<file path="src/rtl/dfe_pkg.sv">
// Shared types and helpers for the one-tap decision-feedback equalizer receive path.
package dfe_pkg;
    localparam int TAP_W    = 3;
    localparam int SAMPLE_W = 8;

    localparam logic signed [TAP_W-1:0] TAP_MAX = 3'sb011;
    localparam logic signed [TAP_W-1:0] TAP_MIN = 3'sb100;

    typedef enum logic [1:0] {
        ST_IDLE   = 2'd0,
        ST_TRAIN  = 2'd1,
        ST_TRACK  = 2'd2,
        ST_LOCKED = 2'd3
    } dfe_state_e;

    function automatic logic signed [SAMPLE_W-1:0] sat8(input logic signed [9:0] x);
        logic signed [SAMPLE_W-1:0] y;
        if (x > 10'sd127) begin
            y = 8'sd127;
        end else if (x < -10'sd128) begin
            y = -8'sd128;
        end else begin
            y = x[SAMPLE_W-1:0];
        end
        return y;
    endfunction
endpackage

</file>
<file path="src/rtl/dfe_rx_tap_adapt.sv">
// Sign-sign LMS adaptation of the single feedback tap over fixed-length sample windows.
module tap_adapt
    import dfe_pkg::*;
#(
    parameter int ACC_LOG = 4,
    parameter int THR     = 4
) (
    input  logic                    clk,
    input  logic                    rst_n,
    input  logic                    i_valid,
    input  logic signed [1:0]       i_step,
    input  logic                    i_clear,
    output logic signed [TAP_W-1:0] o_tap,
    output logic                    o_win_end,
    output logic                    o_changed
);
    localparam int ACC_W = ACC_LOG + 2;
    localparam logic signed [ACC_W-1:0] THR_P = ACC_W'(THR);
    localparam logic signed [ACC_W-1:0] THR_N = -THR_P;

    logic signed [ACC_W-1:0]   r_acc;
    logic        [ACC_LOG-1:0] r_cnt;
    logic signed [TAP_W-1:0]   r_tap;
    logic signed [ACC_W-1:0]   w_acc_next;
    logic signed [TAP_W-1:0]   w_tap_next;
    logic                      w_win_end;

    // Window close decision; a step blocked by saturation leaves the tap unchanged
    always_comb begin
        w_acc_next = r_acc + {{ACC_LOG{i_step[1]}}, i_step};
        w_win_end  = i_valid && (r_cnt == {ACC_LOG{1'b1}});
        w_tap_next = r_tap;
        if (w_win_end && (w_acc_next > THR_P) && (r_tap != TAP_MAX)) begin
            w_tap_next = r_tap + 3'sd1;
        end else if (w_win_end && (w_acc_next < THR_N) && (r_tap != TAP_MIN)) begin
            w_tap_next = r_tap - 3'sd1;
        end else begin
            w_tap_next = r_tap;
        end
    end

    // Accumulator, window counter and tap register advance only on valid samples
    always_ff @(posedge clk or negedge rst_n) begin
        if (!rst_n) begin
            r_acc <= '0;
            r_cnt <= '0;
            r_tap <= '0;
        end else if (i_valid) begin
            r_cnt <= r_cnt + ACC_LOG'(1);
            r_tap <= w_tap_next;
            if (w_win_end || i_clear) begin
                r_acc <= '0;
            end else begin
                r_acc <= w_acc_next;
            end
        end
    end

    assign o_tap     = r_tap;
    assign o_win_end = w_win_end;
    assign o_changed = w_win_end && (w_tap_next != r_tap);
endmodule

</file>
<file path="src/rtl/dfe_rx.sv">
// One-tap DFE receiver: feedback cancellation, slicer, training/tracking/lock control and error count.
module dfe_rx
    import dfe_pkg::*;
#(
    parameter int TAP_SHIFT    = 3,
    parameter int REF          = 64,
    parameter int ACC_LOG      = 4,
    parameter int THR          = 4,
    parameter int LOCK_WINDOWS = 4
) (
    input  logic        clk,
    input  logic        rst_n,
    input  logic        in_valid,
    input  logic [7:0]  din,
    input  logic        train_en,
    input  logic        train_bit,
    output logic        dout_valid,
    output logic        bit_out,
    output logic [7:0]  eq_out,
    output logic [2:0]  tap_out,
    output logic        locked,
    output logic [15:0] err_cnt
);
    localparam int STB_W = $clog2(LOCK_WINDOWS + 1);
    localparam logic signed [9:0] REF_P = 10'(REF);
    localparam logic signed [9:0] REF_N = -REF_P;

    logic signed [TAP_W-1:0]    w_tap;
    logic signed [9:0]          w_din_x;
    logic signed [9:0]          w_fb;
    logic signed [9:0]          w_sum;
    logic signed [9:0]          w_eq_x;
    logic signed [9:0]          w_err;
    logic signed [SAMPLE_W-1:0] w_eq;
    logic signed [1:0]          w_sgn;
    logic signed [1:0]          w_step;
    logic                       w_dec;
    logic                       w_ref_bit;
    logic                       w_clear;
    logic                       w_win_end;
    logic                       w_changed;
    dfe_state_e                 w_mode;
    dfe_state_e                 r_state;
    logic [STB_W-1:0]           r_stable;
    logic                       r_prev_dec;

    // Cancel post-cursor ISI, slice, and take the sign of the error against the ideal level
    always_comb begin
        w_din_x   = {{2{din[7]}}, din};
        w_fb      = {{7{w_tap[TAP_W-1]}}, w_tap} <<< TAP_SHIFT;
        if (r_prev_dec) begin
            w_sum = w_din_x - w_fb;
        end else begin
            w_sum = w_din_x + w_fb;
        end
        w_eq      = sat8(w_sum);
        w_dec     = ~w_eq[SAMPLE_W-1];
        w_ref_bit = train_en ? train_bit : w_dec;
        w_eq_x    = {{2{w_eq[SAMPLE_W-1]}}, w_eq};
        w_err     = w_eq_x - (w_ref_bit ? REF_P : REF_N);
        if (w_err == 10'sd0) begin
            w_sgn = 2'sd0;
        end else if (w_err[9]) begin
            w_sgn = 2'sb11;
        end else begin
            w_sgn = 2'sd1;
        end
        w_step = r_prev_dec ? w_sgn : -w_sgn;
    end

    // Mode that governs the current sample: a train_en change applies to this very sample
    always_comb begin
        w_mode  = r_state;
        w_clear = 1'b0;
        if (train_en) begin
            w_mode  = ST_TRAIN;
            w_clear = (r_state == ST_TRACK) || (r_state == ST_LOCKED);
        end else if ((r_state == ST_IDLE) || (r_state == ST_TRAIN)) begin
            w_mode = ST_TRACK;
        end else begin
            w_mode = r_state;
        end
    end

    tap_adapt #(
        .ACC_LOG (ACC_LOG),
        .THR     (THR)
    ) u_tap_adapt (
        .clk       (clk),
        .rst_n     (rst_n),
        .i_valid   (in_valid),
        .i_step    (w_step),
        .i_clear   (w_clear),
        .o_tap     (w_tap),
        .o_win_end (w_win_end),
        .o_changed (w_changed)
    );

    // Control FSM with stable-window counting and registered lock flag
    always_ff @(posedge clk or negedge rst_n) begin
        if (!rst_n) begin
            r_state  <= ST_IDLE;
            r_stable <= '0;
            locked   <= 1'b0;
        end else if (in_valid) begin
            case (w_mode)
                ST_TRAIN: begin
                    r_state  <= ST_TRAIN;
                    r_stable <= '0;
                    locked   <= 1'b0;
                end
                ST_TRACK: begin
                    if (w_win_end && w_changed) begin
                        r_state  <= ST_TRACK;
                        r_stable <= '0;
                        locked   <= 1'b0;
                    end else if (w_win_end) begin
                        r_stable <= r_stable + STB_W'(1);
                        if ((r_stable + STB_W'(1)) == STB_W'(LOCK_WINDOWS)) begin
                            r_state <= ST_LOCKED;
                            locked  <= 1'b1;
                        end else begin
                            r_state <= ST_TRACK;
                            locked  <= 1'b0;
                        end
                    end else begin
                        r_state <= ST_TRACK;
                        locked  <= 1'b0;
                    end
                end
                ST_LOCKED: begin
                    if (w_win_end && w_changed) begin
                        r_state  <= ST_TRACK;
                        r_stable <= '0;
                        locked   <= 1'b0;
                    end else begin
                        r_state <= ST_LOCKED;
                        locked  <= 1'b1;
                    end
                end
                default: begin
                    r_state  <= ST_IDLE;
                    r_stable <= '0;
                    locked   <= 1'b0;
                end
            endcase
        end
    end

    // Output sample registers, decision history and training error count
    always_ff @(posedge clk or negedge rst_n) begin
        if (!rst_n) begin
            dout_valid <= 1'b0;
            bit_out    <= 1'b0;
            eq_out     <= 8'd0;
            err_cnt    <= 16'd0;
            r_prev_dec <= 1'b0;
        end else begin
            dout_valid <= in_valid;
            if (in_valid) begin
                r_prev_dec <= w_ref_bit;
                eq_out     <= w_eq;
                bit_out    <= w_dec;
                if (train_en && (w_dec != train_bit) && (err_cnt != 16'hFFFF)) begin
                    err_cnt <= err_cnt + 16'd1;
                end
            end
        end
    end

    assign tap_out = w_tap;
endmodule

</file>
<file path="config.mk">
export PLATFORM = asap7
export DESIGN_NAME = dfe_rx
export DESIGN_NICKNAME = d
export VERILOG_FILES = /design/src/rtl/dfe_pkg.sv /design/src/rtl/dfe_rx_tap_adapt.sv /design/src/rtl/dfe_rx.sv
export SDC_FILE = /design/constraint.sdc
export NUM_CORES = 1
export LEC_CHECK = 0
export BUFFER_PORTS_ARGS = -buffer_cell BUFx2_ASAP7_75t_R
export CORE_ASPECT_RATIO = 0.8
export CORE_MARGIN = 2.5
export CORE_UTILIZATION = 53
export CORNER = BC
export CTS_CLUSTER_SIZE = 40
export DETAILED_ROUTE_END_ITERATION = 10
export GPL_TIMING_DRIVEN = 0
export PLACE_DENSITY = 0.8
export SYNTH_ARGS = -nofsm -noshare
export SYNTH_HDL_FRONTEND = slang
export SYNTH_SLANG_ARGS = --single-unit
export TNS_END_PERCENT = 50
</file>
<file path="constraint.sdc">
# times in ps, capacitances in fF
create_clock -name clk -period 580 [get_ports clk]
set_input_delay 87 -clock clk [delete_from_list [all_inputs] [get_ports clk]]
set_output_delay 87 -clock clk [all_outputs]
set_load 1 [all_outputs]
</file>
# After elaboration in Yosys (flattened, before gate mapping)
# Index checks and enable logic that the tools add are counted.
# totals
regBits,46
output_inout_bits,30
word_cells,85
in_bits,13
# classes
n_addsub,10
n_eq_ne,15
n_reduce_logical,16
bitwise,1
n_mux,28
order_cmp,4
# op_table
op,n
10-bit two-way mux,2
16-bit by 1-bit adder with 16-bit output (second input constant),1
8-bit two-way mux,2
16-bit != test (second input constant),1
3-bit two-way mux,5
2-bit two-way mux,7
10-bit by 8-bit greater-than comparator with 1-bit output (second input constant),1
10-bit logical NOT,1
10-bit by 8-bit < comparator with 1-bit output (second input constant),1
8-bit by 10-bit subtractor with 10-bit output,1
8-bit by 6-bit adder with 9-bit output,1
1-bit logical AND,9
8-bit by 6-bit subtractor with 9-bit output,1
2-bit equality test (second input constant),4
1-bit two-way mux,8
6-bit adder,1
6-bit by 4-bit greater-than comparator with 1-bit output (second input constant),1
6-bit by 3-bit < comparator with 1-bit output (second input constant),1
6-bit two-way mux,1
3-bit != test (second input constant),2
2-bit one-hot mux with 3 select lines,1
3-bit one-hot mux with 2 select lines,1
4-bit by 1-bit adder with 4-bit output (second input constant),1
2-bit by 1-bit equality test with 1-bit output (second input constant),2
16 further kinds,18

# Longest topological paths before layout
# Gate-level depths: netlist of the first run.
# logic_depth
word_depth,24
ltp_mapped,27
ltp_nobuf,25

# Hierarchy
# From an unflattened synthesis of the first run, not the netlist that was laid out.
# hier_totals
hier_cells,305
area_unflattened_um2,43.040
# modules_own_cells
mod,area_per_inst_um2,seq_area_each_um2,instances,cells_per_inst
dfe_rx,28.956,12.510,1,210
tap_adapt,14.084,4.928,1,95

# Worst setup path after synthesis of the first run
# OpenSTA, ideal clock, no wires.
# synth_timing
path_type,register to register
start,register u_tap_adapt.r_tap[0] (netlist: u_tap_adapt.o_tap[0])
end,register r_stable[0]
t_arrival_ps,590.9
required_ps,565.2
period_less_slack_ps,605.7
setup_time_ps,14.8
path_stages_with_launch,28
n_path_buf,2
setup_slack_ps,-25.7
path_cell_list,DFFASRHQNx1 BUFx12f INVx1 AND2x2 XNOR2x2 FAx1 OR4x1 OA211x2 AND2x2 FAx1 XNOR2x2 AND2x2 INVx1 OA211x2 BUFx6f OR2x6 NAND2x2 FAx1 INVx1 AND3x1 AND2x2 OA211x2 OR2x2 OA21x2 AO221x1 OA31x2 AND3x1 AO221x2
# synth_between
elab_chain_len,24
elab_cells_between_ends,37
cone_classes,add/sub: 7; order compare: 4; eq/ne: 5; mux: 12; bitwise: 1; reduce/logical: 8
# synth_rtl
element,line,rtl
start: declaration,dfe_rx_tap_adapt.sv:23,logic signed [TAP_W-1:0] r_tap;
start signal: assignment,dfe_rx_tap_adapt.sv:50,r_tap <= w_tap_next;
8-bit by 6-bit adder with 9-bit output / 8-bit by 6-bit subtractor with 9-bit output (equally long branches),"dfe_rx.sv:54, dfe_rx.sv:52",
10-bit two-way mux (*),dfe_rx.sv:51,if (r_prev_dec) begin
10-bit by 8-bit < comparator with 1-bit output,dfe_pkg.sv:20,end else if (x < -10'sd128) begin
8-bit two-way mux,dfe_pkg.sv:20,
8-bit two-way mux (*),dfe_pkg.sv:18,if (x > 10'sd127) begin
net w_eq[7],dfe_rx.sv:34,logic signed [SAMPLE_W-1:0] w_eq;
1-bit NOT,dfe_rx.sv:57,w_dec = ~w_eq[SAMPLE_W-1];
1-bit two-way mux,dfe_rx.sv:58,w_ref_bit = train_en ? train_bit : w_dec;
(+8 left out),-,
1-bit logical AND (2 in series),dfe_rx_tap_adapt.sv:35,end else if (w_win_end && (w_acc_next < THR_N) && (r_tap != TAP_MIN)) begin
3-bit two-way mux,dfe_rx_tap_adapt.sv:35,
3-bit two-way mux (*),dfe_rx_tap_adapt.sv:33,if (w_win_end && (w_acc_next > THR_P) && (r_tap != TAP_MAX)) begin
3-bit != test (*),dfe_rx_tap_adapt.sv:61,assign o_changed = w_win_end && (w_tap_next != r_tap);
1-bit logical AND (*),dfe_rx_tap_adapt.sv:61,
1-bit logical AND (*),"dfe_rx.sv:113, dfe_rx.sv:132",
3-bit by 2-bit != test with 1-bit output (no source line) (tied with other cells),-,
3-bit AND reduction (no source line) / 3-bit one-hot mux with 2 select lines (equally long branches),-,
end signal: assignment,dfe_rx.sv:118,r_stable <= r_stable + STB_W'(1);
end: declaration,dfe_rx.sv:44,logic [STB_W-1:0] r_stable;
# The timed path passes the listed nets; every way through them passes the cells marked *.
# A chain may end at the register's enable or synchronous reset.

# Worst setup path after layout of the first run
# Same ends and word-level chain as after synthesis.

==> impl_metrics.yaml, run 1 <==
run_status:
  outcome: "completed"
clock_network:
  cts_tree: "built"
  cts.sinks: 46
  cts_max_level: 2
  cts_root_buf: "BUFx2"
  cts_buffers: 5
  clkTransAtPathRegs_ps: 32
  cts.path.max_buffers: 2
  clock_latency_ps: 42
die:
  dieHeight_um: 13.3
  die_area_um2: 205
  start_util: 0.547
  die-width_um: 15.4
  fp.coreArea_um2: 83.5
  num_rows: 30
  num_io_pins: 43
flow_run:
  maxCapViolCount: 0
grt:
  grt.total_usage: 0.0535
  grt_pass1_wl_um: 1440
  grt_pass1_vias: 2975
  grt_max_degree: 47
  overflow: 0
place:
  portBuffers: 41
  dp_cells: 471
  gp_congestion: 0.549
  hpwl_um: 695
worst_setup_path:
  worst-path-max-fanout: 6
  worstSetupEndpointType: "flip-flop"
  setup.worst_path.start_class: "flip-flop"
  slowest_stage: "DFFASRHQNx1"
  path_buf_inv: 3
  crit_family: "compound AO/OA/AOI/OAI gates"
  required_ps: 609
  critPathKind: "flip-flop to flip-flop"
  critPathMaxStageDelay_ps: 58
  arrival_ps: 602
yosys:
  yosys-top-cells-area: "DFFASRHQNx1 38%, XNOR2x2 7.0%, INVx1 5.5%"
  synth_area_per_cell_um2: 0.141
  syn_inst: 325
  synth_top_area_frac: 0.382
  synth-seq-cells: 46
  yosysSeqAreaShare: 0.382
  yosysUniqueCellTypes: 46
  netlist_area_um2: 45.7
  yosysTopAreaCell: "DFFASRHQNx1"
  yosysWarnings: 1
sta:
  tightest_slew_ps: 185
  finalSetupViolCount: 0
  rsz0062_at_grt: "true"
  slew_viol_final: 0
  hold_violations: 0
  timing.final.crit_share: 0.988
  slew_headroom: 0.423
  max_freq_ghz: 1.75
  period_minus_slack_ps: 573
  final.setup_skew_ps: 4.40
detailed_routing:
  final_antenna_net_count: 0
  wl_m2_um: 332
  route.detailed.drc: 0
  first_iter_violations: 90
  routed_wl_um: 902
  wl_m3_um: 463
  route.detailed.wl_per_inst_um: 1.81
  dr.pass1.iters: 4
  avgViaCountPerCell: 6.57
  vias: 3279
  route.m4.wl_um: 76
power_and_ir_drop:
  finalPower_mw: 0.724
  vdd_drop_max_v: 0.00391
  p_leak_nw: 31.8
  power_density_mw_per_mm2: 13100
cells_and_area:
  area_growth_pct: 20.5
  drive_gt1_frac: 0.401
  seq_area_um2: 17.4
  multi_input_area_um2: 24.1
  nFillCells: 473
  fin_nets: 454
  final_cells: 499
  diodes: 0
min_path:
  hp-class: "flip-flop to flip-flop"
[worst paths after layout]
path | slack [ps] | startpoint | cells after the start | endpoint
worst max-delay path | 7 | u_tap_adapt.o_tap[0]$_DFFE_PN0P_ | 25 | r_stable[0]$_DFFE_PN0P_
worst min-delay path | 38 | r_state[0]$_DFFE_PN0P_ | 1 | r_state[0]$_DFFE_PN0P_
worst max register to register | 7 | u_tap_adapt.o_tap[0]$_DFFE_PN0P_ | 25 | r_stable[0]$_DFFE_PN0P_
worst min register to register | 38 | r_state[0]$_DFFE_PN0P_ | 1 | r_state[0]$_DFFE_PN0P_
max in group asynchronous | 469 | rst_n | 1 | u_tap_adapt.r_acc[5]$_DFFE_PN0P_
min in group asynchronous | 57 | rst_n | 1 | u_tap_adapt.o_tap[2]$_DFFE_PN0P_
[state kept, by name, indices dropped and copies added (netlist names)]
signal / cells
bit_out: 1
dout_valid: 1
locked: 1
u_tap_adapt.r_cnt: 4
r_prev_dec: 1
err_cnt: 16
r_stable: 3
r_state: 2
eq_out: 8
u_tap_adapt.r_acc: 6
u_tap_adapt.o_tap: 3
[metal layers]
metal	track usage	up-vias	part of all wire
M3	0.113	212	0.51
M5	0.0139	0	0.033
M1	-	1247	-
M7	0	-	0
M4	0.0144	36	0.084
M2	0.116	1784	0.37
M6	0	0	0
[layout make-up]
cell class,count,area share
clock buffer,7,0.0151
timing repair buffer,64,0.0930
multi-input combinational,206,0.437
tap,60,0.0318
clock inverter,1,0.00132
tie,46,0.0366
buffer,9,0.0188
sequential,46,0.317
inverter,60,0.0493
[cell usage after synthesis, drive strengths merged]
cell and number:
OA211 13, OR4 4, NAND2 13, TIEHI 1, AOI21 14, AOI221 1
AO32 6, BUF 12, DFFASRHQN 46, NOR3 3, OA21 10, OR3 21
AND2 19, AO21 11, AOI22 3, OR2 11, OAI21 9, AO22 1
AO222 1, AND3 13, OR5 3, XNOR2 21, NOR2 12, XOR2 5
OA31 2, AO221 4, OAI22 3, FA 3, INV 60
[cells by family after synthesis]
family	Yosys count	synth area share
AOI/OAI and AO/OA	78	0.204
xor gates and xnor gates	26	0.0922
adders and majority gates	3	0.0134
buffers and inverters	72	0.0958
DFF	46	0.382
other	1	0.000958
and+or+nand+nor	99	0.212
[report_power, final]
part / total, mW / internal, mW / switching (mW)
combinational: 0.452 / 0.242 / 0.211
clock: 0.0766 / 0.0363 / 0.0403
sequential: 0.195 / 0.160 / 0.0349
total: 0.724 / 0.438 / 0.286
[placed cells by master, fill, tap and decap left out, drive strengths merged]
cell	Yosys	layout
OR5	3	3
AO221	4	4
AO222	1	1
OA21	10	10
OR2	11	11
OR3	21	21
BUF	12	80
FA	3	3
AO22	1	1
AOI21	14	14
NAND2	13	13
AO32	6	6
NOR2	12	12
OAI21	9	9
XNOR2	21	21
OA31	2	2
OAI22	3	3
OA211	13	13
AOI221	1	1
NOR3	3	3
AOI22	3	3
TIEHI	1	46
AO21	11	11
AND3	13	13
AND2	19	19
OR4	4	4
XOR2	5	5
INV	60	61
DFFASRHQN	46	46
[per-stage QoR]
step	utilization	hold slack, ps	area, um2	setup WS, ps	TNS (ps)
after floorplan	-	37.0	47.7	-5.79	-5.79
after global placement	0.628	38.2	52.5	-44.2	-244
after detailed placement	0.628	38.8	52.5	-45.8	-258
after CTS	0.651	38.5	54.4	2.72	0
after global routing	0.659	39.6	55.0	-7.97	-36.5
final	0.659	38.5	55.0	7.24	0
[repair_timing]
| item | CTS | global route |
|---|---|---|
| hold buffers | 0 | 0 |
| pin swaps | 10 | 15 |
| resized for setup | 1 | 3 |
| endpoints found under the hold margin | 0 | 0 |
| setup endpoints to repair | 8 | 7 |
| setup buffers | 13 | 10 |
Power figures use the tool's default switching activity.
==> run 2, diff against run 1 <==
--- a/config.mk
+++ b/config.mk
@@ -13,7 +13,7 @@
 export CTS_CLUSTER_SIZE = 40
 export DETAILED_ROUTE_END_ITERATION = 10
 export GPL_TIMING_DRIVEN = 0
-export PLACE_DENSITY = 0.8
+export PLACE_DENSITY = 0.84
 export SYNTH_ARGS = -nofsm -noshare
 export SYNTH_HDL_FRONTEND = slang
 export SYNTH_SLANG_ARGS = --single-unit
==> run 2 against run 1 <==
Effect of this change: final cell count unchanged; worst setup slack got worse by 0.72 ps; largest cell class unchanged; flip-flop and latch count unchanged; core utilization is 0.17 points lower; first-iteration DRC count shrank 40%; critical path type unchanged; non-clock buffer count unchanged; global-route usage barely moved; die area unchanged; sequential share of layout area increased by 0.084 points; final area is 0.26% lower.
==> impl_metrics.yaml, run 2 (synthesized netlist as in run 1, its figures left out) <==
run_status:
  outcome: "completed"
cells_and_area:
  final_cell_mix: "56 x INVx1, 51 x BUFx2, 46 x DFFASRHQNx1, 46 x TIEHIx1, 23 x BUFx3"
  top_regs: "err_cnt x16, eq_out x8, u_tap_adapt.r_acc x6"
  largest_reg_flops: 16
  diodes: 0
  final_util: 0.657
  drive_gt1_frac: 0.399
  nFillCells: 428
  fin_nets: 454
  top_register: "err_cnt"
  final_common_cell: "INVx1"
  area_growth_pct: 20.2
worst_setup_path:
  crit_chain: "INVx5, AND2x4, XNOR2x2, FAx1, AO32x1, OA211x2, AND2x4, FAx1, INVx1, AO221x1, OA211x2, OR2x6, NAND2x2, FAx1, INVx1, AND3x1, AND2x2, OA211x2, OR2x2, OA21x2, AO221x1, OA31x2, AO21x1, AO221x2"
  path_buf_inv: 3
  crit_cells: 24
  critPathKind: "flip-flop to flip-flop"
  setup.worst_path.start_class: "flip-flop"
  worst-path-max-fanout: 7
  worstSetupEndpointType: "flip-flop"
  ff2ff_path_depth: 24
  critPathMaxStageDelay_ps: 59
  slowest_stage: "DFFASRHQNx1"
  arrival_ps: 602
  crit_family: "compound AO/OA/AOI/OAI gates"
  required_ps: 609
sta:
  period_minus_slack_ps: 573
  finalSetupViolCount: 0
  final.setup_skew_ps: 4.63
  max_freq_ghz: 1.74
  hold_violations: 0
  timing.final.crit_share: 0.989
  slew_viol_final: 0
  rsz0062_at_grt: "true"
  slew_headroom: 0.496
  tightest_slew_ps: 161
  fin_setup_tns_ps: 0
clock_network:
  cts.path.max_buffers: 2
  cts_tree: "built"
  cts.sinks: 46
  cts_buffers: 5
  cts_root_buf: "BUFx2"
  clkTransAtPathRegs_ps: 32
  cts_max_level: 2
  clock_latency_ps: 42
die:
  start_util: 0.547
  die_area_um2: 205
  dieHeight_um: 13.3
  num_rows: 30
  fp.coreArea_um2: 83.5
  num_io_pins: 43
  die-width_um: 15.4
power_and_ir_drop:
  power_density_mw_per_mm2: 13100
  finalPower_mw: 0.719
  p_leak_nw: 31.5
  vdd_drop_max_v: 0.00385
detailed_routing:
  route.detailed.drc: 0
  avgViaCountPerCell: 6.63
  routed_wl_um: 904
  final_antenna_net_count: 0
  first_iter_violations: 54
  vias: 3307
  route.detailed.wl_per_inst_um: 1.81
  dr.pass1.iters: 2
flow_run:
  maxCapViolCount: 0
grt:
  overflow: 0
  grt.total_usage: 0.0531
  grt_pass1_wl_um: 1450
  grt_pass1_vias: 2961
  grt_max_degree: 47
place:
  portBuffers: 41
  hpwl_um: 705
  gp_congestion: 0.571
min_path:
  hp-class: "flip-flop to flip-flop"
  whs_path_depth: 1
## run 2: path summary, 6_finish.rpt
check | from | endpoint | slack, ps
max | u_tap_adapt.o_tap[0]$_DFFE_PN0P_ | r_stable[0]$_DFFE_PN0P_ | 7
min in group asynchronous | rst_n | u_tap_adapt.o_tap[1]$_DFFE_PN0P_ | 64
min | r_state[0]$_DFFE_PN0P_ | r_state[0]$_DFFE_PN0P_ | 39
max reg2reg | u_tap_adapt.o_tap[0]$_DFFE_PN0P_ | r_stable[0]$_DFFE_PN0P_ | 7
min reg2reg | r_state[0]$_DFFE_PN0P_ | r_state[0]$_DFFE_PN0P_ | 39
max in group asynchronous | rst_n | u_tap_adapt.r_acc[4]$_DFFE_PN0P_ | 475
## run 2: per-stage QoR
| stage | worst slack [ps] | cells | hold slack [ps] | area (um2) |
|---|---|---|---|---|
| 2_1_floorplan | -5.79 | 370 | 37.0 | 47.7 |
| 3_3_place_gp | -42.9 | 471 | 38.0 | 52.5 |
| 3_5_place_dp | -47.5 | 471 | 39.1 | 52.5 |
| 4_1_cts | 0.683 | 492 | 38.8 | 54.5 |
| 5_1_grt | -14.0 | 499 | 39.8 | 54.9 |
| 6_report | 6.53 | 499 | 38.6 | 54.9 |
## run 2: where the power goes
| part | switching [mW] | internal [mW] |
|---|---|---|
| Clock | 0.0403 | 0.0324 |
| Sequential | 0.0352 | 0.160 |
| Combinational | 0.211 | 0.241 |
## run 2: repair_timing
item                                    in CTS  in global routing
endpoints found under the setup margin       8                  8
hold buffers                                 0                  0
gates cloned                                 0                  0
setup buffers                               14                  9
pin swaps                                   12                 11
resized for setup                            2                  2
## run 2: layer usage
| layer | part of all wire | routed length [um] | vias to the layer above | global-route usage |
|---|---|---|---|---|
| M7 | 0 | 0 | - | 0 |
| M6 | 0 | 0 | 0 | 0 |
| M5 | 0.021 | 19 | 0 | 0.00800 |
| M4 | 0.10 | 92 | 37 | 0.0158 |
| M3 | 0.51 | 462 | 235 | 0.112 |
| M2 | 0.36 | 329 | 1785 | 0.120 |
| M1 | - | - | 1250 | - |
## run 2: area by class of cell
class                   count  area (um2)  share of cell area
multi-input cells         206        24.1               0.439
flip-flops and latches     46        17.4               0.318
repair buffers             64        5.00              0.0911
inverters                  60        2.73              0.0497
tie cells                  46        2.01              0.0367
well taps                  60        1.75              0.0319
plain buffers               9        1.04              0.0189
clock buffers               7       0.773              0.0141
clock inverters             1      0.0875             0.00159
==> run 3, diff against run 2 <==
==> constraint.sdc (replaced) <==
# times in ps, capacitances in fF
create_clock -name clk -period 520 [get_ports clk]
set_input_delay 78 -clock clk [delete_from_list [all_inputs] [get_ports clk]]
set_output_delay 78 -clock clk [all_outputs]
set_load 1 [all_outputs]
==> run 3 against run 2 <==
Effect of this change: the run now ends with setup timing unresolved; fmax shrank 0.36%; largest power group unchanged; final cell count shrank 0.20%; clock-buffer cell count shrank 1; critical path type unchanged; non-clock buffer count is the same; total power grew 10%; largest cell class unchanged; register-to-register slack lost 62 ps; clock skew shrank 0.27 ps.
==> impl_metrics.yaml, run 3 (synthesized netlist as in run 1, its figures left out) <==
run_status:
  outcome: "complete, but fails checks"
  violations: "setup timing"
min_path:
  hp-class: "input port to flip-flop"
worst_setup_path:
  critPathKind: "flip-flop to flip-flop"
  slowest_stage: "DFFASRHQNx1"
  critPathMaxStageDelay_ps: 46
  worstSetupEndpointType: "flip-flop"
  worst-path-max-fanout: 6
  setup.worst_path.start_class: "flip-flop"
  required_ps: 548
  arrival_ps: 603
place:
  hpwl_um: 677
  gp_congestion: 0.570
  dp_cells: 471
  portBuffers: 41
die:
  die_area_um2: 205
  start_util: 0.547
  num_io_pins: 43
  dieHeight_um: 13.3
  die-width_um: 15.4
  num_rows: 30
  fp.coreArea_um2: 83.5
sta:
  finalSetupViolCount: 8
  setup_ws_ps: -55.6
  final.setup_skew_ps: 4.37
  tightest_slew_ps: 174
  period_minus_slack_ps: 576
  fin_setup_tns_ps: -408
  slew_headroom: 0.457
  max_freq_ghz: 1.74
  rsz0062_at_grt: "true"
  hold_violations: 0
  timing.final.crit_share: 1.11
  slew_viol_final: 0
detailed_routing:
  final_antenna_net_count: 0
  first_iter_violations: 66
  routed.top_layer: "M5"
  vias: 3308
  routed_wl_um: 884
  wl_m2_um: 340
  wl_m3_um: 437
  route.m4.wl_um: 81
  avgViaCountPerCell: 6.64
  route.detailed.drc: 0
  dr.pass1.iters: 3
  route.detailed.wl_per_inst_um: 1.78
clock_network:
  cts_max_level: 2
  cts_tree: "built"
  cts.sinks: 46
  cts_root_buf: "BUFx2"
  clkTransAtPathRegs_ps: 29
  cts_buffers: 5
  ctsHoldBuffers: 0
  clock_latency_ps: 41
  cts.path.max_buffers: 2
cells_and_area:
  fin_nets: 454
  area_growth_pct: 20.5
  largest_reg_flops: 16
  nFillCells: 423
  final_cells: 498
  top_regs: "err_cnt x16, eq_out x8, u_tap_adapt.r_acc x6"
  multi_input_area_um2: 24.1
  final_common_cell: "INVx1"
  seq_area_um2: 17.4
  final_cell_mix: "55 x INVx1, 51 x BUFx2, 46 x DFFASRHQNx1, 46 x TIEHIx1"
  top_register: "err_cnt"
  diodes: 0
  drive_gt1_frac: 0.402
power_and_ir_drop:
  p_leak_nw: 31.7
  power_density_mw_per_mm2: 14400
  vdd_drop_max_v: 0.00387
flow_run:
  maxCapViolCount: 0
grt:
  grt_pass1_vias: 2973
  grt_pass1_wl_um: 1440
  overflow: 0
  grt_max_degree: 47
  grt.total_usage: 0.0530
==> run 3: critical path: cells and delay by family (launching register included) <==
| family | cells | cell delay, ps |
|---|---|---|
| compound gates | 10 | 224 |
| xor+xnor | 1 | 26 |
| fa+ha+maj | 3 | 94 |
| buf+inv | 4 | 52 |
| flops | 1 | 46 |
| simple gates | 7 | 115 |
==> run 3: worst paths after layout <==
| check | start | end | slack (ps) | depth (start not counted) |
|---|---|---|---|---|
| worst max register to register | u_tap_adapt.o_tap[0]$_DFFE_PN0P_ | r_stable[0]$_DFFE_PN0P_ | -56 | 25 |
| min in group asynchronous | rst_n | u_tap_adapt.o_tap[2]$_DFFE_PN0P_ | 56 | 1 |
| worst min register to register | eq_out[7]$_DFFE_PN0P_ | eq_out[7]$_DFFE_PN0P_ | 39 | 1 |
| worst max-delay path | u_tap_adapt.o_tap[0]$_DFFE_PN0P_ | r_stable[0]$_DFFE_PN0P_ | -56 | 25 |
| max in group asynchronous | rst_n | u_tap_adapt.r_acc[1]$_DFFE_PN0P_ | 419 | 1 |
| worst min-delay path | in_valid | dout_valid$_DFF_PN0_ | 39 | 1 |
==> run 3: layer usage <==
metal / up-vias / track usage
M1: 1247 / -
M2: 1844 / 0.128
M3: 184 / 0.104
M4: 33 / 0.0140
M5: 0 / 0.0113
M6: 0 / 0
M7: - / 0
==> run 3: what timing repair did <==
item	CTS	global route
hold endpoints to repair	0	0
setup buffers	18	3
pin swaps	20	16
setup endpoints to repair	9	8
gates cloned	0	0
resized for setup	7	0
==> run 3: layout make-up <==
type | instances | area share
Multi-Input combinational cell | 206 | 0.437
Clock buffer | 6 | 0.00980
Tie cell | 46 | 0.0365
Sequential cell | 46 | 0.317
Clock inverter | 1 | 0.00132
Inverter | 60 | 0.0506
Buffer | 11 | 0.0273
Timing Repair Buffer | 62 | 0.0887
Tap cell | 60 | 0.0318
==> run 3: where the power goes <==
group / internal [mW] / total [mW] / switching, mW
clock: 0.0229 / 0.0644 / 0.0415
sequential: 0.178 / 0.215 / 0.0370
combinational: 0.275 / 0.514 / 0.239
==> run 3: through the flow <==
| step | power, mW | hold WS [ps] | area, um2 | worst slack, ps | util |
|---|---|---|---|---|---|
| after floorplan | 0.618 | 37.0 | 47.7 | -65.7 | - |
| after global placement | 0.680 | 38.1 | 52.5 | -98.4 | 0.628 |
| after detailed placement | 0.685 | 39.5 | 52.5 | -102 | 0.628 |
| after CTS | 0.786 | 37.6 | 54.8 | -47.4 | 0.656 |
| after global routing | 0.824 | 36.1 | 55.1 | -72.2 | 0.659 |
| final | 0.793 | 39.4 | 55.1 | -55.6 | 0.659 |
